===== config.mk =====
export PLATFORM = ihp-sg13g2
export DESIGN_NAME = button_conditioner
export DESIGN_NICKNAME = d
export VERILOG_FILES = /design/src/rtl/button_conditioner.sv
export SDC_FILE = /design/constraint.sdc
export NUM_CORES = 1
export LEC_CHECK = 0
export BUFFER_PORTS_ARGS = -buffer_cell sg13g2_buf_2
export CORE_MARGIN = 24
export CORE_UTILIZATION = 25
export CTS_BUF_LIST = sg13g2_buf_16
export DETAILED_ROUTE_END_ITERATION = 8
export SLEW_MARGIN = 20
export SYNTH_ARGS = -nofsm -noshare
export SYNTH_HDL_FRONTEND = slang
export SYNTH_SLANG_ARGS = --single-unit

===== constraint.sdc =====
create_clock -name clk -period 2 [get_ports clk]
set_clock_uncertainty 0.2 [all_clocks]
set_input_delay 0.2 -clock clk [delete_from_list [all_inputs] [get_ports clk]]
set_output_delay 0.2 -clock clk [all_outputs]
set_load 0.1 [all_outputs]

===== src/rtl/button_conditioner.sv =====
// Button conditioner: per-channel 2-flop sync, debounce FSM, press/release/long-press strobes.
// Latency: a stable input change reaches pressed/press_pulse/release_pulse after DB_COUNT+3 edges.
// Backpressure: none; strobes are single-cycle and must be consumed when they occur.
module button_conditioner #(
    parameter int N_BUT      = 2,
    parameter int DB_COUNT   = 1000000,
    parameter int LONG_COUNT = 50000000
) (
    input  logic             clk,
    input  logic             rst,
    input  logic [N_BUT-1:0] but_n,
    output logic [N_BUT-1:0] pressed,
    output logic [N_BUT-1:0] press_pulse,
    output logic [N_BUT-1:0] release_pulse,
    output logic [N_BUT-1:0] long_pulse
);

    localparam int DB_W   = (DB_COUNT > 1) ? $clog2(DB_COUNT) : 1;
    localparam int HOLD_W = $clog2(LONG_COUNT + 1);

    // Terminal values sized to their counters so the compares stay width-exact
    localparam logic [DB_W-1:0]   DB_MAX      = DB_W'(DB_COUNT - 1);
    localparam logic [HOLD_W-1:0] HOLD_MAX    = HOLD_W'(LONG_COUNT);
    localparam logic [HOLD_W-1:0] HOLD_MAX_M1 = HOLD_W'(LONG_COUNT - 1);

    typedef enum logic [1:0] {
        RELEASED     = 2'd0,
        PRESS_WAIT   = 2'd1,
        HELD         = 2'd2,
        RELEASE_WAIT = 2'd3
    } state_t;

    for (genvar g = 0; g < N_BUT; g++) begin : g_chan
        logic              r_s1;
        logic              r_s2;
        state_t            r_state;
        logic [DB_W-1:0]   r_db_cnt;
        logic [HOLD_W-1:0] r_hold_cnt;
        logic              r_pressed;
        logic              r_press_pulse;
        logic              r_release_pulse;
        logic              r_long_pulse;
        logic              w_db_done;
        logic              w_hold_sat;
        logic              w_hold_hit;

        assign w_db_done  = (r_db_cnt == DB_MAX);
        assign w_hold_sat = (r_hold_cnt == HOLD_MAX);
        assign w_hold_hit = (r_hold_cnt == HOLD_MAX_M1);

        // Two-flop synchronizer on the raw async line; idles high (released)
        always_ff @(posedge clk) begin
            if (rst) begin
                r_s1 <= 1'b1;
                r_s2 <= 1'b1;
            end else begin
                r_s1 <= but_n[g];
                r_s2 <= r_s1;
            end
        end

        // Debounce FSM with hold counter; outputs are registered on the qualifying edge
        always_ff @(posedge clk) begin
            if (rst) begin
                r_state         <= RELEASED;
                r_db_cnt        <= '0;
                r_hold_cnt      <= '0;
                r_pressed       <= 1'b0;
                r_press_pulse   <= 1'b0;
                r_release_pulse <= 1'b0;
                r_long_pulse    <= 1'b0;
            end else begin
                r_press_pulse   <= 1'b0;
                r_release_pulse <= 1'b0;
                r_long_pulse    <= 1'b0;
                case (r_state)
                    RELEASED: begin
                        if (!r_s2) begin
                            r_state  <= PRESS_WAIT;
                            r_db_cnt <= '0;
                        end
                    end
                    PRESS_WAIT: begin
                        if (r_s2) begin
                            r_state  <= RELEASED;
                            r_db_cnt <= '0;
                        end else if (w_db_done) begin
                            r_state       <= HELD;
                            r_db_cnt      <= '0;
                            r_hold_cnt    <= '0;
                            r_pressed     <= 1'b1;
                            r_press_pulse <= 1'b1;
                        end else begin
                            r_db_cnt <= r_db_cnt + 1'b1;
                        end
                    end
                    HELD: begin
                        // Saturating hold count; the strobe fires only on the step into saturation
                        if (!w_hold_sat) begin
                            r_hold_cnt   <= r_hold_cnt + 1'b1;
                            r_long_pulse <= w_hold_hit;
                        end
                        if (r_s2) begin
                            r_state  <= RELEASE_WAIT;
                            r_db_cnt <= '0;
                        end
                    end
                    RELEASE_WAIT: begin
                        if (r_s2 && w_db_done) begin
                            // Release wins: a long strobe due on this edge is dropped
                            r_state         <= RELEASED;
                            r_db_cnt        <= '0;
                            r_pressed       <= 1'b0;
                            r_release_pulse <= 1'b1;
                        end else begin
                            if (!w_hold_sat) begin
                                r_hold_cnt   <= r_hold_cnt + 1'b1;
                                r_long_pulse <= w_hold_hit;
                            end
                            if (!r_s2) begin
                                r_state  <= HELD;
                                r_db_cnt <= '0;
                            end else begin
                                r_db_cnt <= r_db_cnt + 1'b1;
                            end
                        end
                    end
                    default: begin
                        r_state  <= RELEASED;
                        r_db_cnt <= '0;
                    end
                endcase
            end
        end

        assign pressed[g]       = r_pressed;
        assign press_pulse[g]   = r_press_pulse;
        assign release_pulse[g] = r_release_pulse;
        assign long_pulse[g]    = r_long_pulse;
    end

endmodule


======== After elaboration in Yosys (flattened, before gate mapping) ========
Cells that the tools add are included.
word-level totals
  flip-flop bits (word level) ............. 108
cells by class
  add/sub/neg operators ................... 4
  equality and inequality tests ........... 28
  muxes and demuxes ....................... 56
  bitwise logic cells ..................... 4
  reductions and logical operators ........ 20
operator list
  operator                                                          count
  20-bit 2-to-1 mux                                                 12
  26-bit 2-to-1 mux                                                 8
  20-bit case mux with 4 select lines                               2
  26-bit case mux with 3 select lines                               2
  26-bit == test (second input constant)                            4
  26-bit by 1-bit adder with 26-bit output (second input constant)  2
  20-bit by 1-bit adder with 20-bit output (second input constant)  2
  20-bit == test (second input constant)                            2
  2-bit 2-to-1 mux                                                  12
  2-bit != test (second input constant)                             12
  4-bit AND reduction                                               6
  2-bit case mux with 4 select lines                                2
  1-bit 2-to-1 mux                                                  14
  3-bit != test (second input constant)                             4
  2-bit == test (second input constant)                             4
  1-bit case mux with 2 select lines                                4
  3-bit nonzero test                                                2
  3-bit OR reduction                                                2
  2-bit by 1-bit == test with 1-bit output (second input constant)  2
  2-bit zero test                                                   2
  1-bit NOT                                                         4
  2-bit AND reduction                                               2
  2-bit nonzero test                                                2
  2-bit OR reduction                                                2
  1-bit logical AND                                                 2

======== Depth between registers and ports, before layout ========
Gate-level depths: netlist (run 1).
  word-level depth ........................ 4
  gate-level depth with buffers ........... 10
  mapped depth without buffers ............ 6

======== Worst setup path before layout (run 1) ========
Ideal clock, no wire load.
  kind .................................... reg2reg
  start ................................... register g_chan[0].r_db_cnt[10]
  end ..................................... register g_chan[0].r_hold_cnt[6]
  arrival time ............................ 1.331 ns
  data required time ...................... 1.674 ns
  slack ................................... 0.343 ns
  stages on the path, launching flop included .. 11
  clock period less this slack ............ 1.657 ns
  path through ............................ dfrbpq_1 buf_8 or4_1 nor4_2 nand3_1 buf_4 a221oi_1 buf_2 buf_8 nand3_1 a21oi_1
on the way
  word-level cells in the longest chain between the ends .. 4
  elaborated cells between the ends (all ways) .. 5
  those cells by class .................... 3 x eq/ne; 2 x reduce/logical
RTL lines
  item                                    RTL line  RTL
  start: declaration                      37        logic [DB_W-1:0] r_db_cnt;
  start signal: assignment                94        r_db_cnt <= r_db_cnt + 1'b1;
  start signal: assignment                124       r_db_cnt <= r_db_cnt + 1'b1;
  20-bit == test *                        47        assign w_db_done = (r_db_cnt == DB_MAX);
  1-bit logical AND                       109       if (r_s2 && w_db_done) begin
  2-bit != test (no source line)          --
  4-bit AND reduction (no source line) *  --
  end signal: assignment                  100       r_hold_cnt <= r_hold_cnt + 1'b1;
  end signal: assignment                  117       r_hold_cnt <= r_hold_cnt + 1'b1;
  end: declaration                        38        logic [HOLD_W-1:0] r_hold_cnt;
Every way passes the cells marked *; elsewhere a longest branch is shown, timed or not.
A chain may end at the register's enable or synchronous reset.

======== Worst setup path in the final report (run 1) ========
  start ................................... register g_chan[0].r_db_cnt[10]
  end ..................................... register g_chan[0].r_hold_cnt[17]
The elaborated chain is that of the path after synthesis.

==> implementation parameters, run 1 <==
Parameter                              Value

Die
  Initial Utilization    around 26%
  X dimension of the die    approximately 260 µm
  Number of cell rows    54
  Number of tap instances    0
  I/O pin cnt    12
  Area inside the core boundary    42400 µm²
  Chip height    between 200 and 300 µm
  Die Outline Area    65600 µm²

Setup path
  Req. time, crit path    1.89 ns
  R2R Setup Slk    0.14 ns
  Startpoint class of the critical path    register
  Worst path cell trace    or4_1, nor4_2, nand3_1, buf_1, a21o_1, buf_4, or3_1, a21oi_1
  Setup Crit Path Kind    register to register
  Largest stage delay, worst path    approximately 0.23 ns
  Critical path buffers and inverters    2
  CP top delay family    simple AND/OR/NAND/NOR gates
  Cell type of the slowest stage on the worst timing path    or4_1
  Arrival time reported for the critical path endpoint    1.75 ns
  Highest net fanout along the worst path    8
  Capturing element type of the critical path    register

Global route
  Number of global-route vias before repair    4565
  Grt ovf    0
  Overall Global Routing Usage    3.39%
  Pin count of the biggest net entering global routing    17
  First-pass GRT wire length    26500 µm
  Number of antenna violations at the first check in global routing    0

Pwr
  Sequential group share of total power    60.1%
  Internal portion of total power    0.00418 W
  Pleak    1920 nW
  PD cells    397 nW/µm²
  Share of total power in the clock network    37.9%
  Peak supply drop    3020 µV
  Switching power summed over all nets    about 0.00070 W
  Relative contribution of combinational cells to total power    approximately 2.0%
  Switching power as a share of total power    14.3%

Final layout
  Net count, final    about 790
  Final core area utilization    29.0%
  Share of layout cells above drive strength 1    4.81%
  Area growth, synth to finish    13.5%
  Highest-count cells in the layout ignoring fill and taps    dfrbpq_1, tiehi, nor2_1
  Count of inserted antenna diode cells    0

Route
  Total via count after detailed routing    around 4.5k
  Number of DRC markers after the initial detailed-route iteration    171
  Post-detailed-route wirelength per cell    20.5 µm
  Number of antenna-violating nets in the routed design    0
  Vias per cell    5.71
  Detailed-route wire length    16200 µm
  Number of detailed-route iterations in the first pass    4
  Total DRC errors in the routed layout    0

Logic synthesis
  Synth warn    1
  Combinational family with the most area after synthesis    simple AND/OR/NAND/NOR gates
  Mean post-synth cell area    16.3 µm²
  Compound-gate portion of the synthesized area    under 10%
  Sequential element share of the synthesized area    between 40% and 50%
  Multiplexer fraction of the synthesized cell area    less than 1%
  Xor/xnor share of the synthesized area    6.03%
  Count of distinct cell types in the synthesized netlist    31
  Number of instances in the synthesized netlist    663
  Synthesized area    between 10000 and 15000 µm²
  Simple-gate share of the synthesized area    28.4%
  Register bit total from synthesis    108
  Synth Flop Type    dfrbpq_1

Flow run
  Maximum Capacitance Violations    0

STA
  Top achievable clock speed    537 MHz
  Pin slew with the least headroom to its limit    around 0.36 ns
  Setup repair after global routing missed its margin    no
  Remaining max-slew budget at the tightest pin    between 80% and 90%
  Number of pins with negative max-slew slack in the final report    0
  Minimum clock period    1.86 ns
  Final worst-path cycle share    around 93%
  Hold Fails Final Rpt    0
  Pins over their fanout limit    1
  Final total negative setup slack    0 ns
  Number of failing setup endpoints in the final timing report    0

Status
  Run status    complete, but fails checks
  Violations in the final reports    max-fanout violations

Clocking
  Clock transition at path regs    0.03 ns
  CTS tree    done
  Number of buffers between clock root and the deepest sink    2
  Clock sink count    approximately 110
  Number of buffers added by the clock tree synthesis step    17
  Post-CTS Setup Bufs    0
  Deepest level of the CTS H-tree    4
  Clock latency on the worst-skew pair    0.22 ns
  Root buffer cell    buf_16

Hold path
  Class of the tightest hold or removal check    primary input to register

Placed design
  Count of buffers from port buffering    11
  Estimated wirelength of the detail-placed design    between 10000 and 15000 µm
  Final estimated routing congestion in global placement    0.462
==> final cells by class <==
cell class / instances / area [µm²]
repair buffers: 58 / 477
inverters: 29 / 158
tie cells: 108 / 784
multi-input cells: 466 / 4800
clock inverters: 4 / 21.8
flip-flops and latches: 108 / 5290
clock buffers: 17 / 771
fillers: 2846 / 30100
==> repair_timing <==
action | 4_1_cts | 5_1_grt
endpoints found under the hold margin | 2 | 0
endpoints found under the setup margin | 0 | 2
hold buffers | 3 | 0
gates resized for setup | 0 | 0
==> cell families (layout without fill, tap and decap cells) <==
group | after synthesis | after routing
AND/OR/NAND/NOR | 315 | 315
flip-flops | 108 | 108
AO/OA/AOI/OAI | 104 | 104
buffers and inverters | 88 | 108
XOR/XNOR | 45 | 45
multiplexers | 2 | 2
other | 1 | 108
==> power by group through the flow <==
stage / registers [W] / logic [W] / clock network [W]
finish: 0.00293 / 0.0000961 / 0.00185
global route: 0.00293 / 0.000110 / 0.00197
CTS: 0.00293 / 0.0000954 / 0.00190
detailed placement: 0.00296 / 0.0000915 / 0
global placement: 0.00296 / 0.0000911 / 0
floorplan: 0.00295 / 0.0000716 / 0
==> synthesized netlist by cell type (15+ instances only) <==
cell type	n	share of area, %
dfrbpq_1	108	49
nor2_1	72	4.8
nand3_1	49	4.1
a21oi_1	47	3.9
nand2_1	36	2.4
o21ai_1	35	2.9
buf_1	30	2.0
inv_1	29	1.5
xor2_1	23	3.1
xnor2_1	22	2.9
nand4_1	21	2.1
or3_1	19	2.2
nor3_1	17	1.4
nor4_1	17	1.7
buf_2	15	1.3
==> state kept, by name, indices dropped and copies added (netlist names) <==
signal / flops
g_chan.r_db_cnt: 40
g_chan.r_hold_cnt: 52
g_chan.r_long_pulse: 2
g_chan.r_press_pulse: 2
g_chan.r_pressed: 2
g_chan.r_release_pulse: 2
g_chan.r_s1: 2
g_chan.r_s2: 2
g_chan.r_state: 4
==> final timing paths <==
check	startpoint	to	cells past startpoint
min	rst	g_chan[0].r_state[0]	3
max	g_chan[0].r_db_cnt[10]	g_chan[0].r_hold_cnt[17]	8
max reg2reg	g_chan[0].r_db_cnt[10]	g_chan[0].r_hold_cnt[17]	8
min reg2reg	g_chan[0].r_s1	g_chan[0].r_s2	1
==> layer usage <==
metal	wire length (µm)	share of wire [%]	vias to the layer above	track usage [%]
Metal1	-	-	2529	-
Metal2	9190	57	1940	8.45
Metal3	6780	42	40	5.40
Metal4	209	1.3	0	0.0265
Metal5	0	0	-	0
==> through the flow <==
stage	total power (W)	std cells	hold WS, ns	cell area (µm²)	setup WS (ns)
2_1_floorplan	0.00303	770	0.0665	11600	0.343
3_3_place_gp	0.00305	766	0.0686	11500	0.181
3_5_place_dp	0.00305	766	0.0735	11500	0.146
4_1_cts	0.00493	790	0.0459	12300	0.119
5_1_grt	0.00502	790	0.0734	12300	0.00113
6_report	0.00488	790	0.0658	12300	0.139
==> worst min-delay path, delay by kind of cell <==
family,cells,cell delay (ns)
and+or+nand+nor,1,0.08
buffers and inverters,2,0.16
Power figures use the tool's default switching activity.
==> inputs of run 2 (changes only) <==
GPL_TIMING_DRIVEN = 0   (was unset)
==> implementation parameters, run 2 (same netlist as run 1, synthesis figures left out) <==
Parameter                              Value

Pwr
  PD cells    382 nW/µm² (-3.8%)
  Pleak    1900 nW (-1.5%)
  Overall power of the completed layout    0.00490 W (+0.41%)
  Peak supply drop    8760 µV (+190%)

Final layout
  Net count, final    837 (+5.7%)
  Area growth, synth to finish    18.5%
  Most frequent standard cell in the layout excluding fill and tap cells    tiehi
  Share of layout cells above drive strength 1    10.1% (+5.2 points)
  Biggest register    g_chan.r_hold_cnt
  Highest-count cells in the layout ignoring fill and taps    tiehi, dfrbpq_1, nor2_1
  Fin area    12800 µm² (+4.4%)
  Final core area utilization    30.3% (+1.3 points)
  Count of inserted antenna diode cells    0 (unchanged)
  Number of filler cells placed in the layout    2833 (-0.46%)
  Largest registers    g_chan.r_hold_cnt (52), g_chan.r_db_cnt (40), g_chan.r_state (4)
  Max FFs per register    52 (unchanged)
  Count of placed standard cells in the final layout, fillers left out    835 (+5.7%)

Route
  Detailed-route wire length    17600 µm (+9.0%)
  Number of DRC markers after the initial detailed-route iteration    197 (+15%)
  Total DRC errors in the routed layout    0 (unchanged)
  Post-detailed-route wirelength per cell    21.1 µm (+3.2%)
  Number of detailed-route iterations in the first pass    4 (unchanged)
  Number of antenna-violating nets in the routed design    0 (unchanged)
  Total via count after detailed routing    4755 (+5.5%)
  Vias per cell    5.69 (-0.23%)

STA
  Remaining max-slew budget at the tightest pin    86.1% (+0.50 points)
  Number of pins with negative max-slew slack in the final report    0 (unchanged)
  Setup ws final    0.0910 ns (-0.0480 ns)
  Final worst-path cycle share    95.4% (+2.4 points)
  Number of failing setup endpoints in the final timing report    0 (unchanged)
  Hold Fails Final Rpt    0 (unchanged)
  Minimum clock period    1.91 ns (+0.0480 ns)
  Pins over their fanout limit    1 (unchanged)
  Pin slew with the least headroom to its limit    0.349 ns (-0.0125 ns)
  Top achievable clock speed    524 MHz (-2.5%)

Die
  X dimension of the die    256 µm (unchanged)
  Number of cell rows    54 (unchanged)
  I/O pin cnt    12 (unchanged)
  Initial Utilization    25.5% (unchanged)
  Chip height    256 µm (unchanged)
  Die Outline Area    65600 µm² (unchanged)
  Area inside the core boundary    42400 µm² (unchanged)
  Number of tap instances    0 (unchanged)

Global route
  Grt ovf    0 (unchanged)
  Number of antenna violations at the first check in global routing    0 (unchanged)
  Pin count of the biggest net entering global routing    17 (unchanged)
  Overall Global Routing Usage    3.69% (+0.30 points)
  First-pass GRT wire length    28900 µm (+9.1%)
  Number of global-route vias before repair    4827 (+5.7%)

Status
  Violations in the final reports    max-fanout violations
  Run status    complete, but fails checks

Clocking
  Clock transition at path regs    0.03 ns (about the same)
  Root buffer cell    buf_16
  Clock sink count    108 (unchanged)
  Number of buffers added by the clock tree synthesis step    17 (unchanged)
  Number of buffers between clock root and the deepest sink    2 (unchanged)
  Deepest level of the CTS H-tree    4 (unchanged)
  Clock latency on the worst-skew pair    0.22 ns (about the same)
  CTS tree    done

Hold path
  Class of the tightest hold or removal check    primary input to register

Placed design
  Estimated wirelength of the detail-placed design    13200 µm (+8.4%)
  Post-place instance area    11900 µm² (+3.6%)
  Cell count after placement    803 (+4.8%)
  Final estimated routing congestion in global placement    0.462 (about the same)
  Count of buffers from port buffering    10 (-1)
  Dpl ws    -0.106 ns (-0.252 ns)

Setup path
  Req. time, crit path    1.90 ns (about the same)
  Highest net fanout along the worst path    8 (unchanged)
  Setup Crit Path Kind    register to register
  Capturing element type of the critical path    register
  Startpoint class of the critical path    register
  Arrival time reported for the critical path endpoint    1.81 ns (+0.06 ns)

Flow run
  Maximum Capacitance Violations    0 (unchanged)
run 2: changes by cell type in the layout (fill, tap and decap cells not counted), sizes merged:
cell         before  now
buf              72  118
dlygate4sd3       3    2
run 2: cell type report:
cell class	count	area, µm²	area share (%)
Inverter	29	158	1.23
Clock buffer	17	771	6.01
Tie cell	108	784	6.11
Clock inverter	4	21.8	0.170
Timing Repair Buffer	44	390	3.04
Sequential cell	108	5290	41.2
Buffer	59	584	4.55
Multi-Input combinational cell	466	4830	37.7
run 2: metal layers:
metal / track usage, % / up-vias / wire, µm
Metal5: 0 / - / 0
Metal4: 0 / 0 / 255
Metal3: 5.60 / 52 / 7240
Metal2: 9.57 / 2087 / 10100
Metal1: - / 2616 / -
run 2: worst max-delay path, cell delays in order, from the launching register on:
cell	delay (ns)
dfrbpq_1	0.17
buf_4	0.08
or4_1	0.22
nor4_2	0.14
buf_2	0.13
and3_1	0.12
buf_1	0.12
or3_1	0.11
buf_4	0.11
buf_4	0.10
buf_2	0.12
or3_1	0.11
a21oi_1	0.05
run 2: worst paths after layout:
check | startpoint | to | slack, ns | cells past startpoint
setup / recovery | g_chan[1].r_db_cnt[10] | g_chan[1].r_hold_cnt[23] | 0.09 | 12
hold / removal | rst | g_chan[1].r_long_pulse | 0.06 | 3
setup reg to reg | g_chan[1].r_db_cnt[10] | g_chan[1].r_hold_cnt[23] | 0.09 | 12
hold reg to reg | g_chan[1].r_s1 | g_chan[1].r_s2 | 0.08 | 1
run 2: what timing repair did:
action / 4_1_cts / 5_1_grt
setup buffers: 3 / 6
pin swaps: 4 / 4
gates resized for setup: 4 / 16
hold buffers: 2 / 0
endpoints found under the setup margin: 21 / 52
hold endpoints to repair: 2 / 0
run 2: power breakdown:
part,internal [W],switching [W]
Clock,0.00123,0.000627
Sequential,0.00293,0.00000467
Combinational,0.0000259,0.0000786
run 2: through the flow:
stage | hold slack (ns) | TNS [ns]
2_1_floorplan | 0.0665 | 0
3_3_place_gp | 0.0711 | 0
3_5_place_dp | 0.0703 | -1.52
4_1_cts | 0.0436 | 0
5_1_grt | 0.0423 | -0.00861
6_report | 0.0570 | 0
==> inputs of run 3 (changes only) <==
CORE_UTILIZATION = 45   (was 25)
==> implementation parameters, run 3 (same netlist as run 1, synthesis figures left out) <==
Parameter                              Value

Setup path
  Highest net fanout along the worst path    8 (unchanged)
  Req. time, crit path    1.89 ns (about the same)
  Most Frequent Cell on Critical Path    buf_4
  Setup Crit Path Kind    register to register
  Arrival time reported for the critical path endpoint    1.78 ns (-0.03 ns)
  Capturing element type of the critical path    register
  Critical path buffers and inverters    5 (-1)
  Worst path cell trace    or4_1, nor4_2, a21oi_1, buf_4, buf_4, or3_1, buf_4, buf_4, buf_4, or3_1, a21oi_1
  Startpoint class of the critical path    register
  Largest stage delay, worst path    0.23 ns (about the same)
  CP top delay family    simple AND/OR/NAND/NOR gates
  Cell type of the slowest stage on the worst timing path    or4_1

Die
  Chip height    203 µm (-21%)
  Area inside the core boundary    23400 µm² (-45%)
  Number of cell rows    40 (-26%)
  Die Outline Area    41300 µm² (-37%)
  Initial Utilization    46.2% (+21 points)
  X dimension of the die    203 µm (-21%)
  I/O pin cnt    12 (unchanged)
  Number of tap instances    0 (unchanged)

Final layout
  Share of layout cells above drive strength 1    9.90% (-0.16 points)
  Biggest register    g_chan.r_hold_cnt
  Count of placed standard cells in the final layout, fillers left out    838 (+0.36%)
  Highest-count cells in the layout ignoring fill and taps    tiehi, dfrbpq_1, nor2_1
  Max FFs per register    52 (unchanged)
  Area growth, synth to finish    18.6%
  Number of filler cells placed in the layout    1295 (-54%)
  Most frequent standard cell in the layout excluding fill and tap cells    tiehi
  Count of inserted antenna diode cells    0 (unchanged)
  Net count, final    840 (+0.36%)
  Largest registers    g_chan.r_hold_cnt (52), g_chan.r_db_cnt (40), g_chan.r_state (4)

Pwr
  PD cells    380 nW/µm² (-0.51%)
  Peak supply drop    5930 µV (-32%)
  Pleak    721 nW (-62%)
  Overall power of the completed layout    0.00488 W (-0.35%)

STA
  Setup repair after global routing missed its margin    no
  Remaining max-slew budget at the tightest pin    85.6% (-0.51 points)
  Number of pins with negative max-slew slack in the final report    0 (unchanged)
  Pin slew with the least headroom to its limit    0.362 ns (+0.0127 ns)
  Setup ws final    0.113 ns (+0.0223 ns)
  Number of failing setup endpoints in the final timing report    0 (unchanged)
  Hold Fails Final Rpt    0 (unchanged)
  Final worst-path cycle share    94.3% (-1.1 points)
  Pins over their fanout limit    1 (unchanged)
  Top achievable clock speed    530 MHz (+1.2%)
  Minimum clock period    1.89 ns (-0.0223 ns)
  Final total negative setup slack    0 ns (unchanged)

Route
  Metal3 WL post-DR    7020 µm (-3.1%)
  Number of detailed-route iterations in the first pass    4 (unchanged)
  Amount of wire on Metal4 after detailed routing    510 µm (+100%)
  Vias per cell    5.77 (+1.3%)
  Detailed-route wire length    17600 µm (-0.40%)
  Total via count after detailed routing    4832 (+1.6%)
  Total DRC errors in the routed layout    0 (unchanged)
  Number of antenna-violating nets in the routed design    0 (unchanged)
  Wire length on Metal2    10000 µm (-1.0%)
  Post-detailed-route wirelength per cell    21.0 µm (-0.75%)
  Highest routing layer actually used    Metal4
  Number of DRC markers after the initial detailed-route iteration    233 (+18%)

Clocking
  Number of buffers added by the clock tree synthesis step    17 (unchanged)
  Root buffer cell    buf_16
  Clock sink count    108 (unchanged)
  Clock transition at path regs    0.03 ns (about the same)
  Clock latency on the worst-skew pair    0.22 ns (about the same)
  Number of buffers between clock root and the deepest sink    2 (unchanged)
  CTS tree    done
  Deepest level of the CTS H-tree    4 (unchanged)

Flow run
  Maximum Capacitance Violations    0 (unchanged)

Global route
  Number of global-route vias before repair    4843 (+0.33%)
  Number of antenna violations at the first check in global routing    0 (unchanged)
  Pin count of the biggest net entering global routing    17 (unchanged)
  Overall Global Routing Usage    5.84% (+2.1 points)
  First-pass GRT wire length    29100 µm (+0.75%)
  Grt ovf    0 (unchanged)

Hold path
  Class of the tightest hold or removal check    primary input to register

Placed design
  Dpl ws    -0.155 ns (-0.0488 ns)
  Count of buffers from port buffering    10 (unchanged)
  Final estimated routing congestion in global placement    0.468 (+1.4%)
  Cell count after placement    803 (unchanged)
  Estimated wirelength of the detail-placed design    13300 µm (+0.46%)

Status
  Violations in the final reports    max-fanout violations
  Run status    complete, but fails checks
run 3: metrics by stage:
step	hold slack [ns]	utilization [%]	instance area, µm²
after detailed placement	0.0752	50.6	11900
after CTS	0.0419	54.3	12700
after global routing	0.0557	54.8	12900
after floorplan	0.0665	-	11600
final	0.0552	54.8	12900
after global placement	0.0696	49.9	11700
run 3: worst paths after layout:
kind                               to                    from  slack, ns  cells after the start
max          g_chan[1].r_hold_cnt[23]  g_chan[1].r_db_cnt[11]       0.11                     11
min reg2reg            g_chan[1].r_s2          g_chan[1].r_s1       0.08                      1
min            g_chan[1].r_long_pulse                     rst       0.06                      3
max reg2reg  g_chan[1].r_hold_cnt[23]  g_chan[1].r_db_cnt[11]       0.11                     11
run 3: what timing repair did:
item,4_1_cts,5_1_grt
gates resized for setup,5,15
hold endpoints to repair,2,0
cloned,0,0
setup buffers,2,11
setup endpoints to repair,21,51
pin swaps,4,9
hold buffers,2,0
run 3: final cells by class:
| cell class | instances | area, µm² | area share (%) |
|---|---|---|---|
| Timing Repair Buffer | 48 | 432 | 3.36 |
| Clock inverter | 4 | 21.8 | 0.169 |
| Tie cell | 108 | 784 | 6.10 |
| Buffer | 58 | 577 | 4.49 |
| Sequential cell | 108 | 5290 | 41.2 |
| Clock buffer | 17 | 771 | 6.00 |
| Multi-Input combinational cell | 466 | 4820 | 37.5 |
| Inverter | 29 | 158 | 1.23 |
run 3: per-layer routing:
layer / vias up / global-route usage, %
Metal1: 2616 / -
Metal2: 2122 / 15.6
Metal3: 94 / 8.52
Metal4: 0 / 0
Metal5: - / 0
run 3: report_power, final:
part,internal (W),switching [W]
registers,0.00293,0.00000313
logic,0.0000258,0.0000788
clock network,0.00123,0.000613
run 3: worst register-to-register path, stage by stage (launching register included):
cell,delay (ns)
dfrbpq_1,0.21
or4_1,0.23
nor4_2,0.16
a21oi_1,0.10
buf_4,0.09
buf_4,0.10
or3_1,0.16
buf_4,0.10
buf_4,0.09
buf_4,0.09
or3_1,0.15
a21oi_1,0.08
